<file path="src/rtl/msk_loader_pkg.sv">
// Shared types and index helpers for the masked shift loader.
package msk_loader_pkg;

    typedef enum logic {
        FILL = 1'b0,
        FULL = 1'b1
    } loader_state_t;

    // Width of a counter that can hold the values 0..words.
    function automatic int cnt_w(input int words);
        return $clog2(words + 1);
    endfunction

    // LSB position of word k inside a flattened shared block.
    function automatic int word_lsb(input int k, input int width, input int shares);
        return k * width * shares;
    endfunction

endpackage

</file>
<file path="src/rtl/msk_word_reg_en.sv">
// One word of masked share registers. Each share bit stays in its own lane;
// the register simply holds its value whenever en is low.
module msk_word_reg_en #(
    parameter int d     = 2,
    parameter int WIDTH = 8
) (
    input  logic                 clk,
    input  logic                 en,
    input  logic [WIDTH*d-1:0]   in,
    output logic [WIDTH*d-1:0]   out
);

    // Load the whole shared word when enabled, otherwise hold.
    always_ff @(posedge clk) begin
        if (en) begin
            out <= in;
        end
    end

endmodule

</file>
<file path="src/rtl/msk_shift_loader.sv">
// Masked input loader: shifts shared words into a bank of enable-gated
// registers and presents the full block with a valid/ready handshake.
// Optional build macro MSK_LOADER_CLEAR_EN zeroes the share registers on
// reset and after each consumed block so no stale shares linger.
module msk_shift_loader
    import msk_loader_pkg::*;
#(
    parameter int d     = 2,
    parameter int WIDTH = 8,
    parameter int WORDS = 4
) (
    input  logic                       clk,
    input  logic                       rst,
    input  logic                       in_valid,
    output logic                       in_ready,
    input  logic [WIDTH*d-1:0]         in_data,
    output logic                       out_valid,
    input  logic                       out_ready,
    output logic [WORDS*WIDTH*d-1:0]   out_data,
    output logic                       busy
);

    localparam int CNT_W = cnt_w(WORDS);
    localparam int WW    = WIDTH * d;

    loader_state_t    state;
    logic [CNT_W-1:0] cnt;
    logic             accept;
    logic             out_hs;
    logic [WW-1:0]    slot_q [WORDS];

    assign in_ready = (state == FILL) | out_ready;
    assign accept   = in_valid & in_ready;
    assign out_hs   = (state == FULL) & out_ready;

    // Fill/full control: counts accepted words, raises out_valid once the
    // bank is full, and lets a consume overlap with the next block's first word.
    always_ff @(posedge clk) begin
        if (rst) begin
            state     <= FILL;
            cnt       <= '0;
            out_valid <= 1'b0;
            busy      <= 1'b0;
        end else begin
            case (state)
                FILL: begin
                    if (accept) begin
                        busy <= 1'b1;
                        if (cnt == CNT_W'(WORDS - 1)) begin
                            state     <= FULL;
                            cnt       <= '0;
                            out_valid <= 1'b1;
                        end else begin
                            cnt <= cnt + 1'b1;
                        end
                    end
                end
                FULL: begin
                    if (out_hs) begin
                        state     <= FILL;
                        out_valid <= 1'b0;
                        if (accept) begin
                            cnt  <= CNT_W'(1);
                            busy <= 1'b1;
                        end else begin
                            cnt  <= '0;
                            busy <= 1'b0;
                        end
                    end
                end
                default: begin
                    state     <= FILL;
                    cnt       <= '0;
                    out_valid <= 1'b0;
                    busy      <= 1'b0;
                end
            endcase
        end
    end

    for (genvar k = 0; k < WORDS; k++) begin : g_slot
        logic [WW-1:0] shift_val;
        logic [WW-1:0] slot_d;
        logic          slot_en;

        if (k == WORDS - 1) begin : g_top
            assign shift_val = in_data;
        end else begin : g_mid
            assign shift_val = slot_q[k+1];
        end

`ifdef MSK_LOADER_CLEAR_EN
        if (k == WORDS - 1) begin : g_clr_top
            assign slot_d = (rst | (out_hs & ~accept)) ? '0 : shift_val;
        end else begin : g_clr_mid
            assign slot_d = (rst | out_hs) ? '0 : shift_val;
        end
        assign slot_en = rst | accept | out_hs;
`else
        assign slot_d  = shift_val;
        assign slot_en = accept & ~rst;
`endif

        msk_word_reg_en #(
            .d     (d),
            .WIDTH (WIDTH)
        ) u_word (
            .clk (clk),
            .en  (slot_en),
            .in  (slot_d),
            .out (slot_q[k])
        );

        assign out_data[word_lsb(k, WIDTH, d) +: WW] = slot_q[k];
    end

endmodule

</file>
<file path="config.mk">
export PLATFORM = ihp-sg13g2
export DESIGN_NAME = msk_shift_loader
export DESIGN_NICKNAME = d
export VERILOG_FILES = /design/src/rtl/msk_loader_pkg.sv /design/src/rtl/msk_word_reg_en.sv /design/src/rtl/msk_shift_loader.sv
export SDC_FILE = /design/constraint.sdc
export NUM_CORES = 1
export LEC_CHECK = 0
export BUFFER_PORTS_ARGS = -buffer_cell sg13g2_buf_2
export CAP_MARGIN = 20
export CORE_ASPECT_RATIO = 0.75
export CORE_MARGIN = 24
export CORE_UTILIZATION = 35
export DETAILED_ROUTE_END_ITERATION = 10
export PLACE_DENSITY = 0.65
export SLEW_MARGIN = 10
export SYNTH_ARGS = -nofsm -noshare
export SYNTH_HDL_FRONTEND = slang
export SYNTH_SLANG_ARGS = --single-unit
export TNS_END_PERCENT = 5
</file>
<file path="constraint.sdc">
create_clock -name clk -period 1.3 [get_ports clk]
set_input_delay 0.195 -clock clk [delete_from_list [all_inputs] [get_ports clk]]
set_output_delay 0.195 -clock clk [all_outputs]
set_load 0.01 [all_outputs]
</file>
==> metrics.cfg, run 1 <==
[timing]
timing.slew.headroom_pct = 89.9
worst_pin_slew_ns = 0.254
setup_viol = 0
period_share_pct = 90.1
finalHoldViolCount = 0
holdWs_ns = 0.0385
drv_fanout = 1
max_freq_mhz = 854
final.setup_skew_ns = 0.00286
rsz0062_at_grt = no
tns_ns = 0
finalCriticalPeriod_ns = 1.17
maxSlewViolCount = 0

[outcome]
outcome = finished, violations left
violations = max-fanout violations

[cts]
insertion_delay_ns = 0.33
postCtsHoldBufs = 0
clockBufferDepth = 2
cts_resized = 0
tritoncts = built
cts_root_buf = buf_4
post-cts-setup-buffer-count = 0
clock_sinks = 70
numCtsBuffers = 17
clkTransAtPathRegs_ns = 0.03
cts_htree_levels = 4

[final_layout]
diodes = 0
fin_nets = 368
syn2layout_area_growth_pct = 34.7
nFillCells = 766
layout-drive-gt1-share_pct = 30.6

[yosys]
yosysSeqAreaShare_pct = 69.1
synth_top_area_share_pct = 69.1
yosysTopAreaCell = dfrbpq_1
avgSynthCellArea_sq_um = 29.4
ys_ff_latch = 70
synthMuxAreaShare_pct = 23.4
netlist_top_cells_area = dfrbpq_1 69%, mux2_1 23%, buf_8 1.4%
synth_compound_area_share_pct = 1.65
mappedNetlistArea_sq_um = 4960
synth_xor_area_share_pct = 0
synth_warnings = 1
synthCells = 169
synth_comb_area_leader = multiplexers
synth_cell_types = 20
yosys.area_share.simple_pct = 2.93

[critical_path]
crit_path_end_kind = flop
crit_path_start_kind = flop
crit_fanout = 7
worstSetupPathType = reg2reg
r2r_cells = 5
reg2reg_slack_ns = 0.13
crit_required_ns = 1.51
crit_arrival_ns = 1.38

[die]
fp.dieH_um = 151
placement_rows = 26
io_pins = 87
well_tap_count = 0
die_x_um = 185
initial_core_util_pct = 36.8
coreArea_sq_um = 13500
die_area_sq_um = 28000

[drt]
wl_metal2_um = 4680
firstDrtPassIters = 3
metal3_length_um = 4200
wire_per_inst_um = 24.9
metal4_length_um = 0
drcViolationCount = 0
num_vias = 1632
via_per_inst = 4.58
dr.first_iter.drc_count = 68
ant_nets = 0
drt_wl_total_um = 8880

[global_routing]
grt-ovfl-total = 0
grtUsageTotal_pct = 4.49
grt_pass1_wl_um = 13200
grt_max_degree = 17
antenna_found_initial = 0
grt_pass1_vias = 1884

[power_and_ir_drop]
p_leak_nw = 465
p_per_area_nw_per_um2 = 953
vdd_drop_max_uv = 7290

[placed_design]
place_hpwl_um = 7110
place_congestion = 0.526
placement.io_buffers = 86

[worst_hold_path]
worstHoldPathType = in2reg
min_delay_path_depth = 2

[flow_run]
cap_viol_max_count = 0

## cell families after synthesis
family / Yosys count
compound gates: 9
buf+inv: 11
flops: 70
mux: 64
other cells: 1
simple gates: 14
## worst max-delay path: stages, from the launching register on
cell and delay [ns]:
dfrbpq_1 0.22, nor2b_2 0.16, inv_1 0.10, nand3b_1 0.10
buf_1 0.25, mux2_1 0.22
## synth_stat cells, drive strengths merged
master  number
nand4        1
nor2b        2
nand2b       1
buf          8
tiehi        1
nand3b       3
dfrbpq      70
and2         1
a21oi        7
nand3        1
o21ai        2
nand2        2
nor2         1
mux2        64
nor3         2
inv          3
## sequential cells by signal, indices dropped and copies added (netlist names)
name,flops
busy,1
cnt,3
g_slot.u_word.out,64
out_valid,1
state,1
## routing by layer
layer   GRT usage [%]  vias up  share of wire (%)
Metal3           7.87        0                 47
Metal5              0        -                  0
Metal1              -      951                  -
Metal4              0        0                  0
Metal2           10.4      681                 53
## where the power goes
group,switching [W],internal [W],total [W]
logic,0.000406,0.000573,0.000979
clock network,0.000583,0.000949,0.00153
registers,0.000231,0.00363,0.00386
## path summary, 6_finish.rpt
kind          start                 endpoint
min             rst                   cnt[1]
max reg2reg   state  g_slot[0].u_word.out[0]
max           state  g_slot[0].u_word.out[0]
min reg2reg  cnt[2]                   cnt[2]
## cell type report
class	count	area (sq um)	area share, %
Timing Repair Buffer	99	896	13.4
Clock inverter	10	54.4	0.814
Clock buffer	17	392	5.86
Sequential cell	70	3430	51.3
Tie cell	70	508	7.60
Multi-Input combinational cell	87	1390	20.8
Inverter	3	16.3	0.244
## stage by stage
| stage | cells | setup WS, ns | cell area (sq um) | power (W) | util (%) |
|---|---|---|---|---|---|
| 6_report | 356 | 0.129 | 6680 | 0.00637 | 49.5 |
| 2_1_floorplan | 238 | 0.337 | 5460 | 0.00432 | - |
| 3_3_place_gp | 329 | 0.182 | 6240 | 0.00489 | 46.2 |
| 3_5_place_dp | 329 | 0.116 | 6240 | 0.00492 | 46.2 |
| 4_1_cts | 356 | 0.104 | 6680 | 0.00648 | 49.5 |
| 5_1_grt | 356 | 0.0109 | 6680 | 0.00670 | 49.5 |
## cell usage in the layout, fill, tap and decap left out, drive strengths merged, types with 2 or more instances in the layout
master | synthesis | routed
buf | 8 | 116
dfrbpq | 70 | 70
tiehi | 1 | 70
mux2 | 64 | 64
inv | 3 | 13
a21oi | 7 | 7
nand3b | 3 | 3
o21ai | 2 | 2
nand2 | 2 | 2
nor2b | 2 | 2
nor3 | 2 | 2
No activity file was read; power rests on OpenSTA's default activity.
==> inputs of run 2 (changes only) <==
--- a/config.mk
+++ b/config.mk
@@ -9,9 +9,9 @@
 export CAP_MARGIN = 20
 export CORE_ASPECT_RATIO = 0.75
 export CORE_MARGIN = 24
-export CORE_UTILIZATION = 35
+export CORE_UTILIZATION = 25
 export DETAILED_ROUTE_END_ITERATION = 10
-export PLACE_DENSITY = 0.65
+export PLACE_DENSITY = 0.51
 export SLEW_MARGIN = 10
 export SYNTH_ARGS = -nofsm -noshare
 export SYNTH_HDL_FRONTEND = slang
==> metrics.cfg, run 2 (synthesized netlist as in run 1, its figures left out) <==
[drt]
firstDrtPassIters = 3
dr.first_iter.drc_count = 55
drt_wl_total_um = 9560
wl_metal2_um = 5290
metal4_length_um = 18
via_per_inst = 4.67
drcViolationCount = 0
ant_nets = 0
wire_per_inst_um = 27.0
metal3_length_um = 4250
num_vias = 1654

[cts]
clkTransAtPathRegs_ns = 0.03
insertion_delay_ns = 0.29
cts_root_buf = buf_8
tritoncts = built
cts_resized = 0
numCtsBuffers = 17
postCtsHoldBufs = 0
post-cts-setup-buffer-count = 0
cts_htree_levels = 4
clock_sinks = 70
clockBufferDepth = 2

[critical_path]
slowest_stage = nand3b_1
crit_required_ns = 1.48
crit_path_start_kind = flop
crit_fanout = 6
crit_arrival_ns = 1.30
critical_path.cell_chain = nor2b_2, inv_1, nand3b_1, buf_2, mux2_1
max_stage_delay_ns = 0.26
crit_path_end_kind = flop
worstSetupPathType = reg2reg

[final_layout]
reg_top3 = g_slot.u_word.out (64), cnt (3)
fin_nets = 366
layout-drive-gt1-share_pct = 31.9
final-seq-area_sq_um = 3430
syn2layout_area_growth_pct = 42.3
final_cell_mix = 91 x buf_2, 70 x dfrbpq_1, 70 x tiehi
mostFrequentLayoutCell = buf_2
largest_reg_flops = 64
nFillCells = 1165
multi_input_area_sq_um = 1390
diodes = 0
largest_register = g_slot.u_word.out
post-route-cell-area_sq_um = 7060

[timing]
max_freq_mhz = 888
finalCriticalPeriod_ns = 1.13
tns_ns = 0
finalHoldViolCount = 0
rsz0062_at_grt = no
timing.slew.headroom_pct = 89.7
worst_pin_slew_ns = 0.257
drv_fanout = 1
period_share_pct = 86.6
setup_viol = 0
maxSlewViolCount = 0
final.setup_skew_ns = 0.00595

[global_routing]
grtUsageTotal_pct = 3.76
grt_max_degree = 17
grt_pass1_vias = 1825
antenna_found_initial = 0
grt_pass1_wl_um = 14000
grt-ovfl-total = 0

[outcome]
outcome = finished, violations left
violations = max-fanout violations

[die]
coreArea_sq_um = 19000
die_x_um = 211
initial_core_util_pct = 26.1
die_area_sq_um = 35800
fp.dieH_um = 170
well_tap_count = 0
placement_rows = 31
io_pins = 87

[power_and_ir_drop]
vdd_drop_max_uv = 8040
p_sw_w = 0.00141
p_per_area_nw_per_um2 = 1060
clockPowerShare_pct = 35.0
power.internal_w = 0.00607
combPwrFrac_pct = 13.1
seqPwrFrac_pct = 51.8
p_leak_nw = 802
sw_frac_of_total_pct = 18.9

[flow_run]
cap_viol_max_count = 0

[placed_design]
place_hpwl_um = 7650
placement.io_buffers = 86
placed_area_sq_um = 6260
place_congestion = 0.502

[worst_hold_path]
worstHoldPathType = in2reg

run 2: power by group through the flow:
| stage | Sequential [W] | Combinational [W] | Clock [W] |
|---|---|---|---|
| finish | 0.00388 | 0.000983 | 0.00262 |
| global route | 0.00396 | 0.00108 | 0.00279 |
| CTS | 0.00390 | 0.00102 | 0.00268 |
| detailed placement | 0.00392 | 0.00102 | 0 |
| global placement | 0.00391 | 0.00102 | 0 |
| floorplan | 0.00395 | 0.000366 | 0 |
run 2: per-layer routing:
metal | GRT usage, % | vias to the layer above | share of wire [%]
Metal1 | - | 950 | -
Metal2 | 9.11 | 698 | 55
Metal3 | 6.25 | 6 | 44
Metal4 | 0 | 0 | 0.19
Metal5 | 0 | - | 0
run 2: worst max-delay path, delay by kind of cell (launching register included):
kind / cells / cell delay (ns)
flip-flops: 1 / 0.20
buffers and inverters: 2 / 0.29
multiplexers: 1 / 0.15
AND/OR/NAND/NOR: 2 / 0.37
run 2: final timing paths:
path / from / to / slack, ns / depth (start not counted)
worst min register to register: cnt[2] / cnt[2] / 0.27 / 2
worst min-delay path: rst / cnt[1] / 0.07 / 2
worst max-delay path: state / g_slot[0].u_word.out[5] / 0.17 / 5
worst max register to register: state / g_slot[0].u_word.out[5] / 0.17 / 5
run 2: layout make-up:
type,instances,area share (%)
Clock inverter,10,0.771
Clock buffer,17,10.6
Tie cell,70,7.19
Sequential cell,70,48.5
Timing Repair Buffer,97,13.0
Inverter,3,0.231
Multi-Input combinational cell,87,19.7
run 2: stage by stage:
stage | util [%] | setup slack (ns) | power (W) | instances | hold slack, ns
3_5_place_dp | 32.9 | 0.132 | 0.00494 | 327 | 0.262
5_1_grt | 37.2 | 0.0599 | 0.00783 | 354 | 0.0487
4_1_cts | 37.2 | 0.132 | 0.00761 | 354 | 0.0556
3_3_place_gp | 32.9 | 0.213 | 0.00493 | 327 | 0.260
6_report | 37.2 | 0.174 | 0.00748 | 354 | 0.0692
2_1_floorplan | - | 0.337 | 0.00432 | 238 | 0.248
==> inputs of run 3 (changes only) <==
--- a/config.mk
+++ b/config.mk
@@ -9,9 +9,9 @@
 export CAP_MARGIN = 20
 export CORE_ASPECT_RATIO = 0.75
 export CORE_MARGIN = 24
-export CORE_UTILIZATION = 25
+export CORE_UTILIZATION = 50
 export DETAILED_ROUTE_END_ITERATION = 10
-export PLACE_DENSITY = 0.51
+export PLACE_DENSITY = 0.85
 export SLEW_MARGIN = 10
 export SYNTH_ARGS = -nofsm -noshare
 export SYNTH_HDL_FRONTEND = slang
==> metrics.cfg, run 3 (synthesized netlist as in run 1, its figures left out) <==
[global_routing]
antenna_found_initial = 0
grtUsageTotal_pct = 5.66
grt_pass1_wl_um = 13400
grt_max_degree = 17
grt-ovfl-total = 0
grt_pass1_vias = 1882

[drt]
via_per_inst = 4.71
wl_metal2_um = 4940
firstDrtPassIters = 4
dr.first_iter.drc_count = 53
drcViolationCount = 0
metal4_length_um = 24
drt_wl_total_um = 8880
highest_layer = Metal4
ant_nets = 0
num_vias = 1666
metal3_length_um = 3920
wire_per_inst_um = 25.1

[power_and_ir_drop]
seqPwrFrac_pct = 60.8
p_leak_nw = 226
combPwrFrac_pct = 15.4
p_per_area_nw_per_um2 = 957
clockPowerShare_pct = 23.8
power.internal_w = 0.00515
p_sw_w = 0.00122
power_w = 0.00637
vdd_drop_max_uv = 6040
sw_frac_of_total_pct = 19.2

[critical_path]
worst-path-buf-inv = 2
worstSetupPathType = reg2reg
crit_path_start_kind = flop
crit_fanout = 8
crit_required_ns = 1.50
max_stage_delay_ns = 0.23
crit_family = buffers and inverters
crit_path_end_kind = flop
slowest_stage = dfrbpq_1
critical_path.cell_chain = nor2b_2, inv_1, nand3b_1, buf_1, mux2_1
crit_arrival_ns = 1.37

[final_layout]
utilization_pct = 69.8
largest_register = g_slot.u_word.out
largest_reg_flops = 64
nFillCells = 432
layout-drive-gt1-share_pct = 31.6
mostFrequentLayoutCell = buf_2
final-seq-area_sq_um = 3430
final_cell_mix = 93 x buf_2, 70 x dfrbpq_1, 70 x tiehi
fin_nets = 366
final_cells = 354
reg_top3 = g_slot.u_word.out (64), cnt (3)
multi_input_area_sq_um = 1390
diodes = 0
syn2layout_area_growth_pct = 34.2

[timing]
worst_pin_slew_ns = 0.232
finalCriticalPeriod_ns = 1.16
rsz0062_at_grt = no
maxSlewViolCount = 0
final.setup_skew_ns = 0.00203
finalHoldViolCount = 0
tns_ns = 0
period_share_pct = 89.6
drv_fanout = 1
max_freq_mhz = 859
setup_viol = 0
timing.slew.headroom_pct = 90.7
holdWs_ns = 0.0327

[flow_run]
cap_viol_max_count = 0

[cts]
cts_resized = 0
insertion_delay_ns = 0.32
cts_htree_levels = 4
clock_sinks = 70
tritoncts = built
post-cts-setup-buffer-count = 0
clkTransAtPathRegs_ns = 0.03
clockBufferDepth = 2
numCtsBuffers = 17
cts_root_buf = buf_4
postCtsHoldBufs = 0

[placed_design]
place_hpwl_um = 7300
placement.io_buffers = 86
placedCellCount = 327
place_congestion = 0.542

[die]
coreArea_sq_um = 9540
placement_rows = 22
die_area_sq_um = 21900
die_x_um = 163
fp.dieH_um = 134
io_pins = 87
well_tap_count = 0
initial_core_util_pct = 52.0

[outcome]
violations = max-fanout violations
outcome = finished, violations left

[worst_hold_path]
worstHoldPathType = in2reg

run 3: changes by cell type in the layout (fill, tap and decap cells not counted):
cell and delta:
buf_4 +1, buf_2 +2, buf_8 +12, buf_16 -16, buf_1 +1
run 3: path summary, 6_finish.rpt:
check | start | endpoint | slack [ns] | cells after the start
worst min register to register | cnt[2] | cnt[2] | 0.27 | 2
worst max register to register | state | g_slot[0].u_word.out[4] | 0.14 | 5
worst min-delay path | rst | cnt[1] | 0.03 | 2
worst max-delay path | state | g_slot[0].u_word.out[4] | 0.14 | 5
run 3: area by class of cell:
cell class                 count  area share (%)
inverter                       3           0.245
sequential                    70            51.5
multi-input combinational     87            20.8
timing repair buffer          97            13.1
clock buffer                  17            5.88
tie                           70            7.63
clock inverter                10           0.817
run 3: metal layers:
layer,vias to the layer above,GRT usage (%)
Metal4,0,0
Metal5,-,0
Metal3,9,9.20
Metal1,942,-
Metal2,715,14.0
run 3: worst register-to-register path, stage delays in order (launching register included):
cell and delay (ns):
dfrbpq_1 0.23, nor2b_2 0.16, inv_1 0.11, nand3b_1 0.10
buf_1 0.23, mux2_1 0.22
run 3: power by group through the flow:
stage	clock (W)	combinational (W)	sequential, W
2_1_floorplan	0	0.000366	0.00395
3_3_place_gp	0	0.000984	0.00389
3_5_place_dp	0	0.00100	0.00391
4_1_cts	0.00156	0.00101	0.00389
5_1_grt	0.00164	0.00107	0.00394
6_report	0.00152	0.000980	0.00388
run 3: per-stage QoR:
step | instance area, sq um | setup WS [ns]
floorplan | 5460 | 0.337
global route | 6660 | 0.0369
finish | 6660 | 0.136
CTS | 6660 | 0.124
detailed placement | 6210 | 0.131
global placement | 6210 | 0.210
